### src/rtl/attn_score_mac.sv
// attn_score_mac: streaming q.k dot-product scorer.
// Alternating q/k words accumulate into one saturated score per vector.
module attn_score_mac #(
  parameter int DATA_W    = 8,
  parameter int N_FEAT    = 4,
  parameter int OUT_SHIFT = DATA_W - 1
) (
  input  logic                     clk,
  input  logic                     rst_n,
  input  logic signed [DATA_W-1:0] s_data,
  input  logic                     s_valid,
  output logic                     s_ready,
  output logic signed [DATA_W-1:0] m_data,
  output logic                     m_valid,
  input  logic                     m_ready,
  output logic                     busy
);

  localparam int CNT_W = $clog2(N_FEAT);
  localparam int ACC_W = 2 * DATA_W + CNT_W;
  localparam int PRD_W = 2 * DATA_W;

  localparam logic [CNT_W-1:0] LAST =
    CNT_W'(N_FEAT - 1);
  localparam logic signed [ACC_W-1:0] SAT_HI =
    ACC_W'((2 ** (DATA_W - 1)) - 1);
  localparam logic signed [ACC_W-1:0] SAT_LO =
    ~SAT_HI;

  typedef enum logic {
    ST_Q = 1'b0,
    ST_K = 1'b1
  } state_t;

  state_t                    r_state;
  logic signed [DATA_W-1:0]  r_q;
  logic        [CNT_W-1:0]   r_cnt;
  logic signed [ACC_W-1:0]   r_acc;
  logic signed [DATA_W-1:0]  r_mdata;
  logic                      r_mvalid;

  logic                      w_last;
  logic                      w_xfer;
  logic                      w_load;
  logic signed [PRD_W-1:0]   w_prod;
  logic signed [ACC_W-1:0]   w_prod_x;
  logic signed [ACC_W-1:0]   w_sum;
  logic signed [ACC_W-1:0]   w_shr;
  logic signed [DATA_W-1:0]  w_sat;

  // The last k word cannot land while an old score is still unread.
  assign w_last  = (r_state == ST_K) && (r_cnt == LAST);
  assign s_ready = !(w_last && r_mvalid && !m_ready);
  assign w_xfer  = s_valid && s_ready;
  assign w_load  = w_xfer && w_last;

  assign w_prod   = r_q * s_data;
  assign w_prod_x = {{CNT_W{w_prod[PRD_W-1]}}, w_prod};
  assign w_sum    = (r_cnt == '0) ? w_prod_x
                                  : r_acc + w_prod_x;
  assign w_shr    = w_sum >>> OUT_SHIFT;

  assign m_data  = r_mdata;
  assign m_valid = r_mvalid;
  assign busy    = (r_cnt != '0) || (r_state == ST_K);

  // Clamp the scaled sum into the output range.
  always_comb begin
    w_sat = w_shr[DATA_W-1:0];
    if (w_shr > SAT_HI)
      w_sat = SAT_HI[DATA_W-1:0];
    else if (w_shr < SAT_LO)
      w_sat = SAT_LO[DATA_W-1:0];
  end

  // q/k FSM, accumulator and output register.
  always_ff @(posedge clk) begin
    if (!rst_n) begin
      r_state  <= ST_Q;
      r_q      <= '0;
      r_cnt    <= '0;
      r_acc    <= '0;
      r_mdata  <= '0;
      r_mvalid <= 1'b0;
    end else begin
      if (w_xfer) begin
        unique case (r_state)
          ST_Q: begin
            r_q     <= s_data;
            r_state <= ST_K;
          end
          ST_K: begin
            r_acc   <= w_sum;
            r_cnt   <= w_last ? '0 : r_cnt + 1'b1;
            r_state <= ST_Q;
          end
          default: r_state <= ST_Q;
        endcase
      end
      if (w_load) begin
        r_mdata  <= w_sat;
        r_mvalid <= 1'b1;
      end else if (r_mvalid && m_ready) begin
        r_mvalid <= 1'b0;
      end
    end
  end

endmodule

### config.mk
export PLATFORM = asap7
export DESIGN_NAME = attn_score_mac
export DESIGN_NICKNAME = d
export VERILOG_FILES = /design/src/rtl/attn_score_mac.sv
export SDC_FILE = /design/constraint.sdc
export NUM_CORES = 1
export LEC_CHECK = 0
export ABC_AREA = 1
export BUFFER_PORTS_ARGS = -buffer_cell BUFx2_ASAP7_75t_R
export CAP_MARGIN = 10
export CORE_MARGIN = 1
export CORE_UTILIZATION = 40
export CORNER = BC
export CTS_CLUSTER_DIAMETER = 40
export DETAILED_ROUTE_END_ITERATION = 8
export GPL_TIMING_DRIVEN = 0
export PLACE_DENSITY = 0.6
export SYNTH_ARGS = -nofsm -noshare
export SYNTH_HDL_FRONTEND = slang
export SYNTH_SLANG_ARGS = --single-unit
### constraint.sdc
# times in ps, capacitances in fF
create_clock -name clk -period 1750 [get_ports clk]
set_input_delay 525 -clock clk [delete_from_list [all_inputs] [get_ports clk]]
set_output_delay 525 -clock clk [all_outputs]
set_load 3 [all_outputs]
==> report_table.html, run 1 <==
<table>
<tr><th>Metric</th><th>Value</th></tr>
<tr><th colspan="2">Status</th></tr>
<tr><td>Result of the run</td><td>completed</td></tr>
<tr><th colspan="2">Drt</th></tr>
<tr><td>Wire length on M3</td><td>663 um</td></tr>
<tr><td>M2 routed wirelength after detailed routing</td><td>517 um</td></tr>
<tr><td>Via count of the routed design</td><td>between 5000 and 6000</td></tr>
<tr><td>Count of nets left with antenna violations after detail routing</td><td>0</td></tr>
<tr><td>Iteration-0 DRC Markers</td><td>83</td></tr>
<tr><td>Length of routed M4 wiring</td><td>80 um</td></tr>
<tr><td>Number of optimization iterations in the first detailed-route pass</td><td>3</td></tr>
<tr><td>WL final</td><td>~1300 um</td></tr>
<tr><td>Routed WL per cell</td><td>1.56 um</td></tr>
<tr><td>Post-route DRC violation count</td><td>0</td></tr>
<tr><td>Via density</td><td>6.22</td></tr>
<tr><th colspan="2">Power</th></tr>
<tr><td>Net switching fraction of the power</td><td>55.0%</td></tr>
<tr><td>Sequential Power Share</td><td>11.6%</td></tr>
<tr><td>Share of power burned in combinational logic</td><td>82.2%</td></tr>
<tr><td>Switching power of the nets</td><td>between 0.15 and 0.2 mW</td></tr>
<tr><td>Clock group share of total power</td><td>6.2%</td></tr>
<tr><td>IR Drop Worst-Case VDD</td><td>0.867 mV</td></tr>
<tr><td>Ratio of total power to cell area</td><td>about 4100 nW/um^2</td></tr>
<tr><td>P_int</td><td>0.152 mW</td></tr>
<tr><td>Leakage component of the power</td><td>around 53 nW</td></tr>
<tr><th colspan="2">Placement</th></tr>
<tr><td>Port Buffers</td><td>19</td></tr>
<tr><td>Last weighted congestion value of the routability-driven placer</td><td>roughly 0.54</td></tr>
<tr><td>Number of cells after detailed placement</td><td>between 800 and 900</td></tr>
<tr><td>Post-DP HPWL</td><td>1140 um</td></tr>
<tr><th colspan="2">Die</th></tr>
<tr><td>Die Span Y</td><td>15.8 um</td></tr>
<tr><td>Core Rows</td><td>50</td></tr>
<tr><td>Die outline width</td><td>15.8 um</td></tr>
<tr><td>Top Ports</td><td>23</td></tr>
<tr><td>Placeable core region</td><td>between 150 and 200 um^2</td></tr>
<tr><td>Starting utilization of the core area</td><td>41.1%</td></tr>
<tr><td>Area enclosed by the die boundary</td><td>250 um^2</td></tr>
<tr><th colspan="2">Worst setup path</th></tr>
<tr><td>Cell repeated most along the worst path</td><td>INVx1</td></tr>
<tr><td>Worst R2R End</td><td>m_data[1]</td></tr>
<tr><td>Critical path type</td><td>input port to flip-flop</td></tr>
<tr><td>Count of buffer and inverter cells on the critical path</td><td>8</td></tr>
<tr><td>FF-to-FF Start</td><td>r_q[4]</td></tr>
<tr><td>Worst stage delay on the critical path</td><td>76 ps</td></tr>
<tr><td>Sort of element at the start of the critical path</td><td>input port</td></tr>
<tr><td>Worst endpoint data arrival time</td><td>1152 ps</td></tr>
<tr><td>R2R setup slack</td><td>1091 ps</td></tr>
<tr><td>Critical path's top delay family</td><td>adder cells</td></tr>
<tr><td>Reg2reg path depth</td><td>25</td></tr>
<tr><td>Crit-path slowest cell</td><td>FAx1</td></tr>
<tr><td>Critical path required time</td><td>1783 ps</td></tr>
<tr><td>Type of element capturing the critical path</td><td>flip-flop</td></tr>
<tr><td>Worst-path maximum fanout</td><td>10</td></tr>
<tr><th colspan="2">Cells and area</th></tr>
<tr><td>Area overhead of the layout relative to synthesis</td><td>6.65%</td></tr>
<tr><td>Antenna diode count</td><td>0</td></tr>
<tr><td>Count of non-filler cells in the finished layout</td><td>~810</td></tr>
<tr><td>Share of final-layout standard cells stronger than drive strength 1</td><td>between 20% and 30%</td></tr>
<tr><td>Net count, final</td><td>778</td></tr>
<tr><th colspan="2">Synth</th></tr>
<tr><td>Cells after synthesis</td><td>approximately 690</td></tr>
<tr><td>Synthesized net count</td><td>approximately 750</td></tr>
<tr><td>Avg Cell Area, Syn</td><td>0.111 um^2</td></tr>
<tr><td>Syn Std Cell Area</td><td>roughly 76 um^2</td></tr>
<tr><td>Total of warnings raised by yosys</td><td>1</td></tr>
<tr><td>Flop and latch count out of synthesis</td><td>38</td></tr>
<tr><td>Yosys cell types</td><td>35</td></tr>
<tr><td>Sequential-to-total area share from yosys stat</td><td>14.5%</td></tr>
<tr><th colspan="2">Timing</th></tr>
<tr><td>Endpoints failing setup</td><td>0</td></tr>
<tr><td>Count of final max-slew check failures</td><td>0</td></tr>
<tr><td>Setup_tns</td><td>0 ps</td></tr>
<tr><td>Fin crit share</td><td>between 60% and 70%</td></tr>
<tr><td>Crit path time final</td><td>between 1000 and 1500 ps</td></tr>
<tr><td>Slew Limit Headroom</td><td>69.1%</td></tr>
<tr><td>RSZ-0062 raised after global routing</td><td>no</td></tr>
<tr><td>Final hold violation count</td><td>0</td></tr>
<tr><td>Worst clock skew</td><td>2.52 ps</td></tr>
<tr><td>Slew at the pin with the worst max-slew slack</td><td>between 90 and 100 ps</td></tr>
<tr><td>Max frequency</td><td>0.894 GHz</td></tr>
<tr><th colspan="2">CTS</th></tr>
<tr><td>Number of gates given a new drive strength after cts</td><td>0</td></tr>
<tr><td>CTS hold repair buffers</td><td>0</td></tr>
<tr><td>Num CTS Buffers</td><td>5</td></tr>
<tr><td>Clock insertion delay at the later pin of the skew report</td><td>roughly 44 ps</td></tr>
<tr><td>Max Root-Sink Buffers</td><td>2</td></tr>
<tr><td>Depth of the CTS H-tree</td><td>2</td></tr>
<tr><td>Clock tree from TritonCTS</td><td>done</td></tr>
<tr><td>Clock Sinks</td><td>38</td></tr>
<tr><td># Post-CTS Setup Buffers</td><td>0</td></tr>
<tr><td>CTS clk-pin slew, worst paths</td><td>19 ps</td></tr>
<tr><td>Root Buffer</td><td>BUFx4</td></tr>
<tr><th colspan="2">Min path</th></tr>
<tr><td>Class of the tightest hold or removal check</td><td>flip-flop to flip-flop</td></tr>
<tr><td>Worst min-delay path startpoint</td><td>r_acc[16]</td></tr>
<tr><td>Cell depth of the worst min-delay path</td><td>1</td></tr>
<tr><td>Hold Crit Endpoint</td><td>r_acc[16]</td></tr>
<tr><th colspan="2">GRT</th></tr>
<tr><td>Global-route wire length before repair</td><td>between 2000 and 2500 um</td></tr>
<tr><td>Global-route usage over all layers</td><td>6.78%</td></tr>
<tr><td>GRT Residual Overflow</td><td>0</td></tr>
<tr><td>Via count of the first global-routing pass</td><td>approximately 5100</td></tr>
<tr><td>Maximum number of pins on one net before global-route repair</td><td>13</td></tr>
<tr><th colspan="2">Flow run</th></tr>
<tr><td>Number of max-cap violations</td><td>0</td></tr>
</table>
layer usage:
layer  share of wire (%)  up-vias  track usage, %
M1                     -     2054               -
M2                    41     2830            16.0
M3                    52      159            14.3
M4                   6.3       11            1.56
M5                  0.79        0           0.826
M6                     0        0               0
M7                     0        -               0
cell usage after synthesis:
cell type | instances | area [um^2]
INVx1 | 149 | 6.52
NOR2x1 | 85 | 7.44
NAND2x1 | 66 | 5.77
FAx1 | 54 | 11.0
AOI21x1 | 48 | 5.60
OAI21x1 | 40 | 4.67
DFFHQNx1 | 38 | 11.1
XOR2x2 | 33 | 5.29
AND2x2 | 26 | 2.27
AO21x1 | 21 | 1.84
BUFx2 | 16 | 1.17
OA21x2 | 14 | 1.43
AND3x1 | 12 | 1.05
AO22x1 | 12 | 1.57
XNOR2x2 | 12 | 1.92
OA211x2 | 9 | 1.05
INVx2 | 6 | 0.350
MAJx2 | 5 | 0.656
NAND3x1 | 5 | 0.802
NOR2x2 | 5 | 0.729
AO32x1 | 4 | 0.467
NOR3x1 | 4 | 0.642
OAI22x1 | 4 | 0.583
AOI211x1 | 3 | 0.525
BUFx6f | 3 | 0.437
NAND2x2 | 2 | 0.292
OR5x1 | 2 | 0.233
AOI221x1 | 1 | 0.204
AOI22x1 | 1 | 0.146
BUFx3 | 1 | 0.0875
BUFx5 | 1 | 0.117
INVx3 | 1 | 0.0729
INVx6 | 1 | 0.117
OR2x2 | 1 | 0.0875
OR4x1 | 1 | 0.102
worst max-delay path by stage:
stage / startpoint / end / cells past startpoint
3_5_place_dp: s_data[4] / m_data[1] / 27
3_3_place_gp: s_data[4] / m_data[0] / 27
6_report: s_data[4] / m_data[1] / 27
2_1_floorplan: s_data[4] / m_data[0] / 27
4_1_cts: s_data[4] / m_data[1] / 27
5_1_grt: s_data[4] / m_data[1] / 27
worst reg2reg max path, stage by stage, from the launching register on:
cell and delay [ps]:
DFFHQNx1 37, BUFx2 24, INVx1 21, NAND2x1 18, FAx1 46, XOR2x2 35, FAx1 28, INVx1 14
FAx1 77, INVx1 28, FAx1 69, FAx1 31, INVx1 18, MAJx2 24, OAI21x1 12, NAND2x1 11
OAI21x1 15, AOI21x1 17, INVx1 11, NAND2x1 11, OAI21x1 11, XOR2x2 21, AOI21x1 11, BUFx6f 19
AOI21x1 29, AOI21x1 14
power by group through the flow:
stage / logic [mW] / registers, mW / clock network [mW]
final: 0.277 / 0.0392 / 0.0209
after floorplan: 0.260 / 0.0402 / 0
after global placement: 0.276 / 0.0404 / 0
after CTS: 0.279 / 0.0392 / 0.0213
after detailed placement: 0.279 / 0.0404 / 0
after global routing: 0.293 / 0.0393 / 0.0221
cells in the final DEF, fill, tap and decap left out, types with 2 or more instances in the layout:
cell | synthesis | routed
BUFx2 | 16 | 35
NAND2x2 | 2 | 2
OA21x2 | 14 | 14
NOR2x1 | 85 | 85
OA211x2 | 9 | 9
AOI211x1 | 3 | 3
BUFx4 | 0 | 5
XOR2x2 | 33 | 33
INVx3 | 1 | 3
AO21x1 | 21 | 21
DFFHQNx1 | 38 | 38
AO32x1 | 4 | 4
NOR2x2 | 5 | 5
NAND2x1 | 66 | 66
INVx2 | 6 | 6
AO22x1 | 12 | 12
BUFx6f | 3 | 3
OR5x1 | 2 | 2
OAI22x1 | 4 | 4
OAI21x1 | 40 | 40
XNOR2x2 | 12 | 12
NOR3x1 | 4 | 4
INVx1 | 149 | 149
MAJx2 | 5 | 5
AND3x1 | 12 | 12
AND2x2 | 26 | 26
FAx1 | 54 | 54
AOI21x1 | 48 | 48
NAND3x1 | 5 | 5
stage by stage:
| step | hold WS, ps | util, % | instance area, um^2 | setup slack [ps] | power, mW |
|---|---|---|---|---|---|
| floorplan | 35.1 | - | 76.3 | 630 | 0.300 |
| global placement | 36.3 | 43.4 | 80.6 | 583 | 0.316 |
| detailed placement | 36.2 | 43.4 | 80.6 | 576 | 0.320 |
| CTS | 36.5 | 43.8 | 81.4 | 629 | 0.340 |
| global route | 37.7 | 43.8 | 81.4 | 596 | 0.354 |
| finish | 36.6 | 43.8 | 81.4 | 631 | 0.338 |
cell families (layout without fill, tap and decap cells):
family / Yosys count / count (layout) / share of synthesized area (%)
AO/OA/AOI/OAI: 157 / 157 / 23.7
flip-flops: 38 / 38 / 14.5
AND/OR/NAND/NOR: 209 / 209 / 25.4
buffers and inverters: 178 / 205 / 11.6
adder cells (fa/ha/maj): 59 / 59 / 15.3
XOR/XNOR: 45 / 45 / 9.45
final cells by class:
class	instances	area, um^2
Timing Repair Buffer	19	1.39
Buffer	21	1.81
Tap cell	100	2.92
Fill cell	1009	104
Clock buffer	6	0.627
Multi-Input combinational cell	470	56.4
Sequential cell	38	11.1
Inverter	157	7.06
Clock inverter	2	0.146
registers in the layout (all words and copies together), names as in the netlist:
signal   cells
m_valid      1
m_data       8
r_cnt        2
r_acc       18
r_q          8
r_state      1
Note: power is estimated with default switching activity, not from simulation.
==> run 2, diff against run 1 <==
Settings changed: PLACE_DENSITY 0.6 to 0.62.
Clock period 1750 ps to 918 ps, I/O delays scaled along.
==> report_table.html, run 2 (same netlist as run 1, synthesis figures left out) <==
<table>
<tr><th>Metric</th><th>Value</th></tr>
<tr><th colspan="2">Status</th></tr>
<tr><td>Result of the run</td><td>completed (unchanged)</td></tr>
<tr><th colspan="2">Cells and area</th></tr>
<tr><td>Post-Route Utilization</td><td>43.9% (was 43.8%)</td></tr>
<tr><td>Antenna diode count</td><td>0 (unchanged)</td></tr>
<tr><td>Number of filler instances in the final layout</td><td>965 (was 1009)</td></tr>
<tr><td>Area overhead of the layout relative to synthesis</td><td>6.91% (was 6.65%)</td></tr>
<tr><td>Register with the highest flop count</td><td>r_acc (unchanged)</td></tr>
<tr><td>Leading cell types in the layout, fill and taps excluded</td><td>149 x INVx1, 85 x NOR2x1, 66 x NAND2x1, 54 x FAx1, 48 x AOI21x1 (unchanged)</td></tr>
<tr><td>Max reg flops</td><td>18 (unchanged)</td></tr>
<tr><td>Most common cell after layout, fill and taps aside</td><td>INVx1 (unchanged)</td></tr>
<tr><td>Net count, final</td><td>778 (unchanged)</td></tr>
<tr><td>Share of final-layout standard cells stronger than drive strength 1</td><td>22.8% (was 22.9%)</td></tr>
<tr><th colspan="2">Worst setup path</th></tr>
<tr><td>R2R setup slack</td><td>259 ps (was 1091 ps)</td></tr>
<tr><td>Worst R2R End</td><td>m_data[1] (unchanged)</td></tr>
<tr><td>FF-to-FF Start</td><td>r_q[4] (unchanged)</td></tr>
<tr><td>Worst stage delay on the critical path</td><td>76 ps (about the same)</td></tr>
<tr><td>Worst-path maximum fanout</td><td>10 (unchanged)</td></tr>
<tr><td>Cell repeated most along the worst path</td><td>INVx1 (unchanged)</td></tr>
<tr><td>Critical path's top delay family</td><td>adder cells (unchanged)</td></tr>
<tr><td>Crit-path slowest cell</td><td>FAx1 (unchanged)</td></tr>
<tr><td>Worst Setup SP</td><td>s_data[4] (unchanged)</td></tr>
<tr><td>Reg2reg path depth</td><td>25 (unchanged)</td></tr>
<tr><td>Worst endpoint data arrival time</td><td>901 ps (was 1152 ps)</td></tr>
<tr><td>Critical path required time</td><td>951 ps (was 1783 ps)</td></tr>
<tr><td>Type of element capturing the critical path</td><td>flip-flop (unchanged)</td></tr>
<tr><td>Sort of element at the start of the critical path</td><td>input port (unchanged)</td></tr>
<tr><td>Count of buffer and inverter cells on the critical path</td><td>8 (unchanged)</td></tr>
<tr><td>Critical path type</td><td>input port to flip-flop (unchanged)</td></tr>
<tr><th colspan="2">Timing</th></tr>
<tr><td>Worst hold slack</td><td>37.3 ps (was 36.6 ps)</td></tr>
<tr><td>Max frequency</td><td>approximately 1.2 GHz</td></tr>
<tr><td>Endpoints failing setup</td><td>0 (unchanged)</td></tr>
<tr><td>Final hold violation count</td><td>0 (unchanged)</td></tr>
<tr><td>Worst clock skew</td><td>2.65 ps (was 2.52 ps)</td></tr>
<tr><td>Fin crit share</td><td>~95%</td></tr>
<tr><td>RSZ-0062 raised after global routing</td><td>no (unchanged)</td></tr>
<tr><td>Slew Limit Headroom</td><td>69.8% (was 69.1%)</td></tr>
<tr><td>Setup slack after layout</td><td>49.2 ps (was 631 ps)</td></tr>
<tr><td>Slew at the pin with the worst max-slew slack</td><td>96.6 ps (was 98.8 ps)</td></tr>
<tr><td>Crit path time final</td><td>~870 ps</td></tr>
<tr><td>Count of final max-slew check failures</td><td>0 (unchanged)</td></tr>
<tr><th colspan="2">Drt</th></tr>
<tr><td>Count of nets left with antenna violations after detail routing</td><td>0 (unchanged)</td></tr>
<tr><td>Via count of the routed design</td><td>5077 (was 5054)</td></tr>
<tr><td>Routed WL per cell</td><td>1.56 um (about the same)</td></tr>
<tr><td>Via density</td><td>6.25 (was 6.22)</td></tr>
<tr><td>WL final</td><td>1260 um (was 1270 um)</td></tr>
<tr><td>Number of optimization iterations in the first detailed-route pass</td><td>2 (was 3)</td></tr>
<tr><td>Iteration-0 DRC Markers</td><td>112 (was 83)</td></tr>
<tr><td>Post-route DRC violation count</td><td>0 (unchanged)</td></tr>
<tr><th colspan="2">Power</th></tr>
<tr><td>Leakage component of the power</td><td>53.6 nW (was 53.3 nW)</td></tr>
<tr><td>IR Drop Worst-Case VDD</td><td>1.67 mV (was 0.867 mV)</td></tr>
<tr><td>Ratio of total power to cell area</td><td>8010 nW/um^2 (was 4150 nW/um^2)</td></tr>
<tr><th colspan="2">Min path</th></tr>
<tr><td>Hold Crit Endpoint</td><td>r_acc[16] (unchanged)</td></tr>
<tr><td>Class of the tightest hold or removal check</td><td>flip-flop to flip-flop (unchanged)</td></tr>
<tr><td>Cell depth of the worst min-delay path</td><td>1 (unchanged)</td></tr>
<tr><td>Worst min-delay path startpoint</td><td>r_acc[16] (unchanged)</td></tr>
<tr><th colspan="2">CTS</th></tr>
<tr><td>Num CTS Buffers</td><td>5 (unchanged)</td></tr>
<tr><td>Root Buffer</td><td>BUFx4 (unchanged)</td></tr>
<tr><td>Max Root-Sink Buffers</td><td>2 (unchanged)</td></tr>
<tr><td>CTS clk-pin slew, worst paths</td><td>19 ps (about the same)</td></tr>
<tr><td>Number of gates given a new drive strength after cts</td><td>0 (unchanged)</td></tr>
<tr><td>Clock Sinks</td><td>38 (unchanged)</td></tr>
<tr><td>Depth of the CTS H-tree</td><td>2 (unchanged)</td></tr>
<tr><td>Clock tree from TritonCTS</td><td>done (unchanged)</td></tr>
<tr><td>CTS hold repair buffers</td><td>0 (unchanged)</td></tr>
<tr><td># Post-CTS Setup Buffers</td><td>0 (unchanged)</td></tr>
<tr><td>Clock insertion delay at the later pin of the skew report</td><td>43 ps (was 44 ps)</td></tr>
<tr><th colspan="2">Die</th></tr>
<tr><td>Die Span Y</td><td>15.8 um (unchanged)</td></tr>
<tr><td>Die outline width</td><td>15.8 um (unchanged)</td></tr>
<tr><td>Placeable core region</td><td>186 um^2 (unchanged)</td></tr>
<tr><td>Core Rows</td><td>50 (unchanged)</td></tr>
<tr><td>Starting utilization of the core area</td><td>41.1% (unchanged)</td></tr>
<tr><td>Top Ports</td><td>23 (unchanged)</td></tr>
<tr><td>Area enclosed by the die boundary</td><td>250 um^2 (unchanged)</td></tr>
<tr><th colspan="2">GRT</th></tr>
<tr><td>Maximum number of pins on one net before global-route repair</td><td>12 (was 13)</td></tr>
<tr><td>GRT Residual Overflow</td><td>0 (unchanged)</td></tr>
<tr><td>Via count of the first global-routing pass</td><td>5061 (was 5062)</td></tr>
<tr><td>Global-route usage over all layers</td><td>6.78% (about the same)</td></tr>
<tr><td>Global-route wire length before repair</td><td>2280 um (was 2270 um)</td></tr>
<tr><th colspan="2">Placement</th></tr>
<tr><td>Post-DP HPWL</td><td>1130 um (was 1140 um)</td></tr>
<tr><td>Dpl ws</td><td>-3.99 ps (was 576 ps)</td></tr>
<tr><td>Port Buffers</td><td>19 (unchanged)</td></tr>
<tr><td>Last weighted congestion value of the routability-driven placer</td><td>0.538 (was 0.540)</td></tr>
<tr><th colspan="2">Flow run</th></tr>
<tr><td>Number of max-cap violations</td><td>0 (unchanged)</td></tr>
</table>
-- run 2: final cells by class --
| cell class | instances | area [um^2] | area share, % |
|---|---|---|---|
| repair buffers | 19 | 1.39 | 1.70 |
| multi-input cells | 470 | 56.4 | 69.1 |
| clock buffers | 7 | 0.977 | 1.20 |
| well taps | 100 | 2.92 | 3.57 |
| inverters | 157 | 7.06 | 8.65 |
| plain buffers | 21 | 1.81 | 2.22 |
| flip-flops and latches | 38 | 11.1 | 13.6 |
-- run 2: per-layer routing --
layer  wire, um  GRT usage, %  part of all wire, %
M5           13         0.958                  1.0
M4           84          1.54                  6.6
M3          661          14.5                   52
M7            0             0                    0
M6            0             0                    0
M2          505          15.7                   40
-- run 2: power breakdown --
group	internal, mW	total [mW]	switching [mW]
registers	0.0706	0.0747	0.00416
logic	0.202	0.530	0.327
clock network	0.0277	0.0496	0.0219
total	0.300	0.654	0.353
-- run 2: worst max-delay path by stage --
stage / cells after the start / endpoint
final: 27 / m_data[1]
after CTS: 27 / m_data[1]
after global routing: 27 / m_data[0]
after detailed placement: 27 / m_data[1]
after floorplan: 27 / m_data[0]
after global placement: 27 / m_data[1]
-- run 2: metrics by stage --
step | power [mW] | cell area, um^2 | instances | TNS [ps]
global route | 0.685 | 81.6 | 812 | 0
global placement | 0.602 | 80.6 | 805 | 0
finish | 0.654 | 81.6 | 812 | 0
CTS | 0.658 | 81.6 | 812 | 0
detailed placement | 0.609 | 80.6 | 805 | -25.1
floorplan | 0.571 | 76.3 | 686 | 0
==> run 3, diff against run 2 <==
Settings changed: CORE_ASPECT_RATIO from default to 0.6, CORE_UTILIZATION 40 to 25, PLACE_DENSITY 0.62 to 0.45, SLEW_MARGIN from default to 30.
==> report_table.html, run 3 (same netlist as run 1, synthesis figures left out) <==
<table>
<tr><th>Metric</th><th>Value</th></tr>
<tr><th colspan="2">Die</th></tr>
<tr><td>Die outline width</td><td>24.6 um (was 15.8 um)</td></tr>
<tr><td>Top Ports</td><td>23 (unchanged)</td></tr>
<tr><td>Die Span Y</td><td>15.5 um (was 15.8 um)</td></tr>
<tr><td>Placeable core region</td><td>298 um^2 (was 186 um^2)</td></tr>
<tr><td>Core Rows</td><td>49 (was 50)</td></tr>
<tr><td>Area enclosed by the die boundary</td><td>382 um^2 (was 250 um^2)</td></tr>
<tr><td>Starting utilization of the core area</td><td>25.6% (was 41.1%)</td></tr>
<tr><th colspan="2">Timing</th></tr>
<tr><td>Setup slack after layout</td><td>35.7 ps (was 49.2 ps)</td></tr>
<tr><td>Fin crit share</td><td>96.1% (was 94.6%)</td></tr>
<tr><td>Slew Limit Headroom</td><td>70.5% (was 69.8%)</td></tr>
<tr><td>Worst hold slack</td><td>38.2 ps (was 37.3 ps)</td></tr>
<tr><td>Worst clock skew</td><td>2.31 ps (was 2.65 ps)</td></tr>
<tr><td>Slew at the pin with the worst max-slew slack</td><td>94.5 ps (was 96.6 ps)</td></tr>
<tr><td>RSZ-0062 raised after global routing</td><td>no (unchanged)</td></tr>
<tr><td>Crit path time final</td><td>882 ps (was 869 ps)</td></tr>
<tr><td>Endpoints failing setup</td><td>0 (unchanged)</td></tr>
<tr><td>Count of final max-slew check failures</td><td>0 (unchanged)</td></tr>
<tr><td>Final hold violation count</td><td>0 (unchanged)</td></tr>
<tr><td>Max frequency</td><td>1.13 GHz (was 1.15 GHz)</td></tr>
<tr><th colspan="2">Cells and area</th></tr>
<tr><td>Count of non-filler cells in the finished layout</td><td>812 (unchanged)</td></tr>
<tr><td>Max reg flops</td><td>18 (unchanged)</td></tr>
<tr><td>Most common cell after layout, fill and taps aside</td><td>INVx1 (unchanged)</td></tr>
<tr><td>Final Instance Area</td><td>81.8 um^2 (was 81.6 um^2)</td></tr>
<tr><td>Share of final-layout standard cells stronger than drive strength 1</td><td>23.0% (was 22.8%)</td></tr>
<tr><td>Antenna diode count</td><td>0 (unchanged)</td></tr>
<tr><td>Register with the highest flop count</td><td>r_acc (unchanged)</td></tr>
<tr><td>Number of filler instances in the final layout</td><td>1417 (was 965)</td></tr>
<tr><td>Leading cell types in the layout, fill and taps excluded</td><td>149 x INVx1, 85 x NOR2x1, 66 x NAND2x1, 54 x FAx1, 48 x AOI21x1 (unchanged)</td></tr>
<tr><td>Net count, final</td><td>779 (was 778)</td></tr>
<tr><td>Area overhead of the layout relative to synthesis</td><td>7.16% (was 6.91%)</td></tr>
<tr><td>FF/Latch Area</td><td>11.1 um^2 (unchanged)</td></tr>
<tr><td>Footprint of the multi-input gates</td><td>56.4 um^2 (unchanged)</td></tr>
<tr><td>Post-Route Utilization</td><td>27.5% (was 43.9%)</td></tr>
<tr><th colspan="2">Drt</th></tr>
<tr><td>Number of optimization iterations in the first detailed-route pass</td><td>3 (was 2)</td></tr>
<tr><td>Post-route DRC violation count</td><td>0 (unchanged)</td></tr>
<tr><td>Iteration-0 DRC Markers</td><td>65 (was 112)</td></tr>
<tr><td>WL final</td><td>1600 um (was 1260 um)</td></tr>
<tr><td>Via density</td><td>6.54 (was 6.25)</td></tr>
<tr><td>Routed WL per cell</td><td>1.96 um (was 1.56 um)</td></tr>
<tr><td>Count of nets left with antenna violations after detail routing</td><td>0 (unchanged)</td></tr>
<tr><td>Via count of the routed design</td><td>5314 (was 5077)</td></tr>
<tr><th colspan="2">GRT</th></tr>
<tr><td>Global-route usage over all layers</td><td>5.23% (was 6.78%)</td></tr>
<tr><td>GRT Residual Overflow</td><td>0 (unchanged)</td></tr>
<tr><td>Global-route wire length before repair</td><td>2550 um (was 2280 um)</td></tr>
<tr><td>Via count of the first global-routing pass</td><td>4954 (was 5061)</td></tr>
<tr><td>Maximum number of pins on one net before global-route repair</td><td>13 (was 12)</td></tr>
<tr><th colspan="2">Worst setup path</th></tr>
<tr><td>Worst Setup SP</td><td>s_data[4] (unchanged)</td></tr>
<tr><td>Critical path required time</td><td>954 ps (was 951 ps)</td></tr>
<tr><td>Worst R2R End</td><td>m_data[0] (was m_data[1])</td></tr>
<tr><td>Type of element capturing the critical path</td><td>flip-flop (unchanged)</td></tr>
<tr><td>Sort of element at the start of the critical path</td><td>input port (unchanged)</td></tr>
<tr><td>R2R setup slack</td><td>243 ps (was 259 ps)</td></tr>
<tr><td>Critical path's top delay family</td><td>adder cells (unchanged)</td></tr>
<tr><td>Cell repeated most along the worst path</td><td>INVx1 (unchanged)</td></tr>
<tr><td>Worst endpoint data arrival time</td><td>918 ps (was 901 ps)</td></tr>
<tr><td>Worst stage delay on the critical path</td><td>76 ps (about the same)</td></tr>
<tr><td>Reg2reg path depth</td><td>25 (unchanged)</td></tr>
<tr><td>Crit-path slowest cell</td><td>FAx1 (unchanged)</td></tr>
<tr><td>Count of buffer and inverter cells on the critical path</td><td>8 (unchanged)</td></tr>
<tr><td>Critical path type</td><td>input port to flip-flop (unchanged)</td></tr>
<tr><td>FF-to-FF Start</td><td>r_q[4] (unchanged)</td></tr>
<tr><td>Worst-path maximum fanout</td><td>10 (unchanged)</td></tr>
<tr><th colspan="2">CTS</th></tr>
<tr><td>Num CTS Buffers</td><td>5 (unchanged)</td></tr>
<tr><td>Depth of the CTS H-tree</td><td>2 (unchanged)</td></tr>
<tr><td>CTS clk-pin slew, worst paths</td><td>14 ps (was 19 ps)</td></tr>
<tr><td>Number of gates given a new drive strength after cts</td><td>0 (unchanged)</td></tr>
<tr><td>Clock insertion delay at the later pin of the skew report</td><td>39 ps (was 43 ps)</td></tr>
<tr><td># Post-CTS Setup Buffers</td><td>0 (unchanged)</td></tr>
<tr><td>Root Buffer</td><td>BUFx8 (was BUFx4)</td></tr>
<tr><td>Max Root-Sink Buffers</td><td>2 (unchanged)</td></tr>
<tr><td>Clock tree from TritonCTS</td><td>done (unchanged)</td></tr>
<tr><td>CTS hold repair buffers</td><td>0 (unchanged)</td></tr>
<tr><td>Clock Sinks</td><td>38 (unchanged)</td></tr>
<tr><th colspan="2">Min path</th></tr>
<tr><td>Hold Crit Endpoint</td><td>r_acc[16] (unchanged)</td></tr>
<tr><td>Worst min-delay path startpoint</td><td>r_acc[16] (unchanged)</td></tr>
<tr><td>Cell depth of the worst min-delay path</td><td>1 (unchanged)</td></tr>
<tr><td>Class of the tightest hold or removal check</td><td>flip-flop to flip-flop (unchanged)</td></tr>
<tr><th colspan="2">Placement</th></tr>
<tr><td>Number of cells after detailed placement</td><td>803 (was 805)</td></tr>
<tr><td>Port Buffers</td><td>19 (unchanged)</td></tr>
<tr><td>Placed inst area</td><td>80.6 um^2 (about the same)</td></tr>
<tr><td>Dpl ws</td><td>-16.1 ps (was -3.99 ps)</td></tr>
<tr><td>Last weighted congestion value of the routability-driven placer</td><td>0.569 (was 0.538)</td></tr>
<tr><td>Post-DP HPWL</td><td>1390 um (was 1130 um)</td></tr>
<tr><th colspan="2">Status</th></tr>
<tr><td>Result of the run</td><td>completed (unchanged)</td></tr>
<tr><th colspan="2">Power</th></tr>
<tr><td>Ratio of total power to cell area</td><td>8130 nW/um^2 (was 8010 nW/um^2)</td></tr>
<tr><td>IR Drop Worst-Case VDD</td><td>1.88 mV (was 1.67 mV)</td></tr>
<tr><td>Leakage component of the power</td><td>53.8 nW (was 53.6 nW)</td></tr>
<tr><th colspan="2">Flow run</th></tr>
<tr><td>Number of max-cap violations</td><td>0 (unchanged)</td></tr>
</table>
## run 3: cell count changes in the layout (fill, tap and decap cells not counted), sizes merged
cell	previous run	this run
INV	157	159
## run 3: power breakdown
| part | internal (mW) | total [mW] | switching [mW] | leakage (nW) |
|---|---|---|---|---|
| Clock | 0.0284 | 0.0547 | 0.0262 | 0.946 |
| Combinational | 0.203 | 0.535 | 0.332 | 46.6 |
| Sequential | 0.0709 | 0.0750 | 0.00409 | 6.21 |
| Total | 0.303 | 0.665 | 0.362 | 53.8 |
## run 3: per-stage QoR
stage | TNS, ps | power (mW)
after CTS | 0 | 0.668
after floorplan | 0 | 0.571
after global routing | 0 | 0.698
final | 0 | 0.665
after global placement | -109 | 0.612
after detailed placement | -108 | 0.612
## run 3: final cells by class
type / count / share of cell area [%]
inverters: 157 / 8.63
clock inverters: 2 / 0.178
well taps: 98 / 3.49
plain buffers: 21 / 2.21
repair buffers: 20 / 1.80
clock buffers: 6 / 1.21
multi-input cells: 470 / 68.9
flip-flops and latches: 38 / 13.5
## run 3: worst max-delay path by stage
stage / cells after the start / to / slack, ps
after floorplan: 27 / m_data[0] / 48
after global placement: 27 / m_data[0] / -16
after detailed placement: 27 / m_data[0] / -16
after CTS: 27 / m_data[0] / 30
after global routing: 27 / m_data[0] / 3
final: 27 / m_data[0] / 36
## run 3: worst register-to-register path, stage delays in order, from the launching register on
cell,delay (ps)
DFFHQNx1,36
BUFx2,24
INVx1,22
NAND2x1,19
FAx1,54
XOR2x2,38
FAx1,29
INVx1,14
FAx1,74
INVx1,26
FAx1,64
FAx1,33
INVx1,19
MAJx2,24
OAI21x1,12
NAND2x1,10
OAI21x1,15
AOI21x1,18
INVx1,12
NAND2x1,11
OAI21x1,11
XOR2x2,25
AOI21x1,8
BUFx6f,18
AOI21x1,39
AOI21x1,17
## run 3: metal layers
layer | wire length [um] | track usage, % | part of all wire [%]
M2 | 922 | 16.4 | 58
M3 | 547 | 7.17 | 34
M4 | 94 | 1.41 | 5.9
M5 | 31 | 0.834 | 1.9
M6 | 0 | 0 | 0
M7 | 0 | 0 | 0
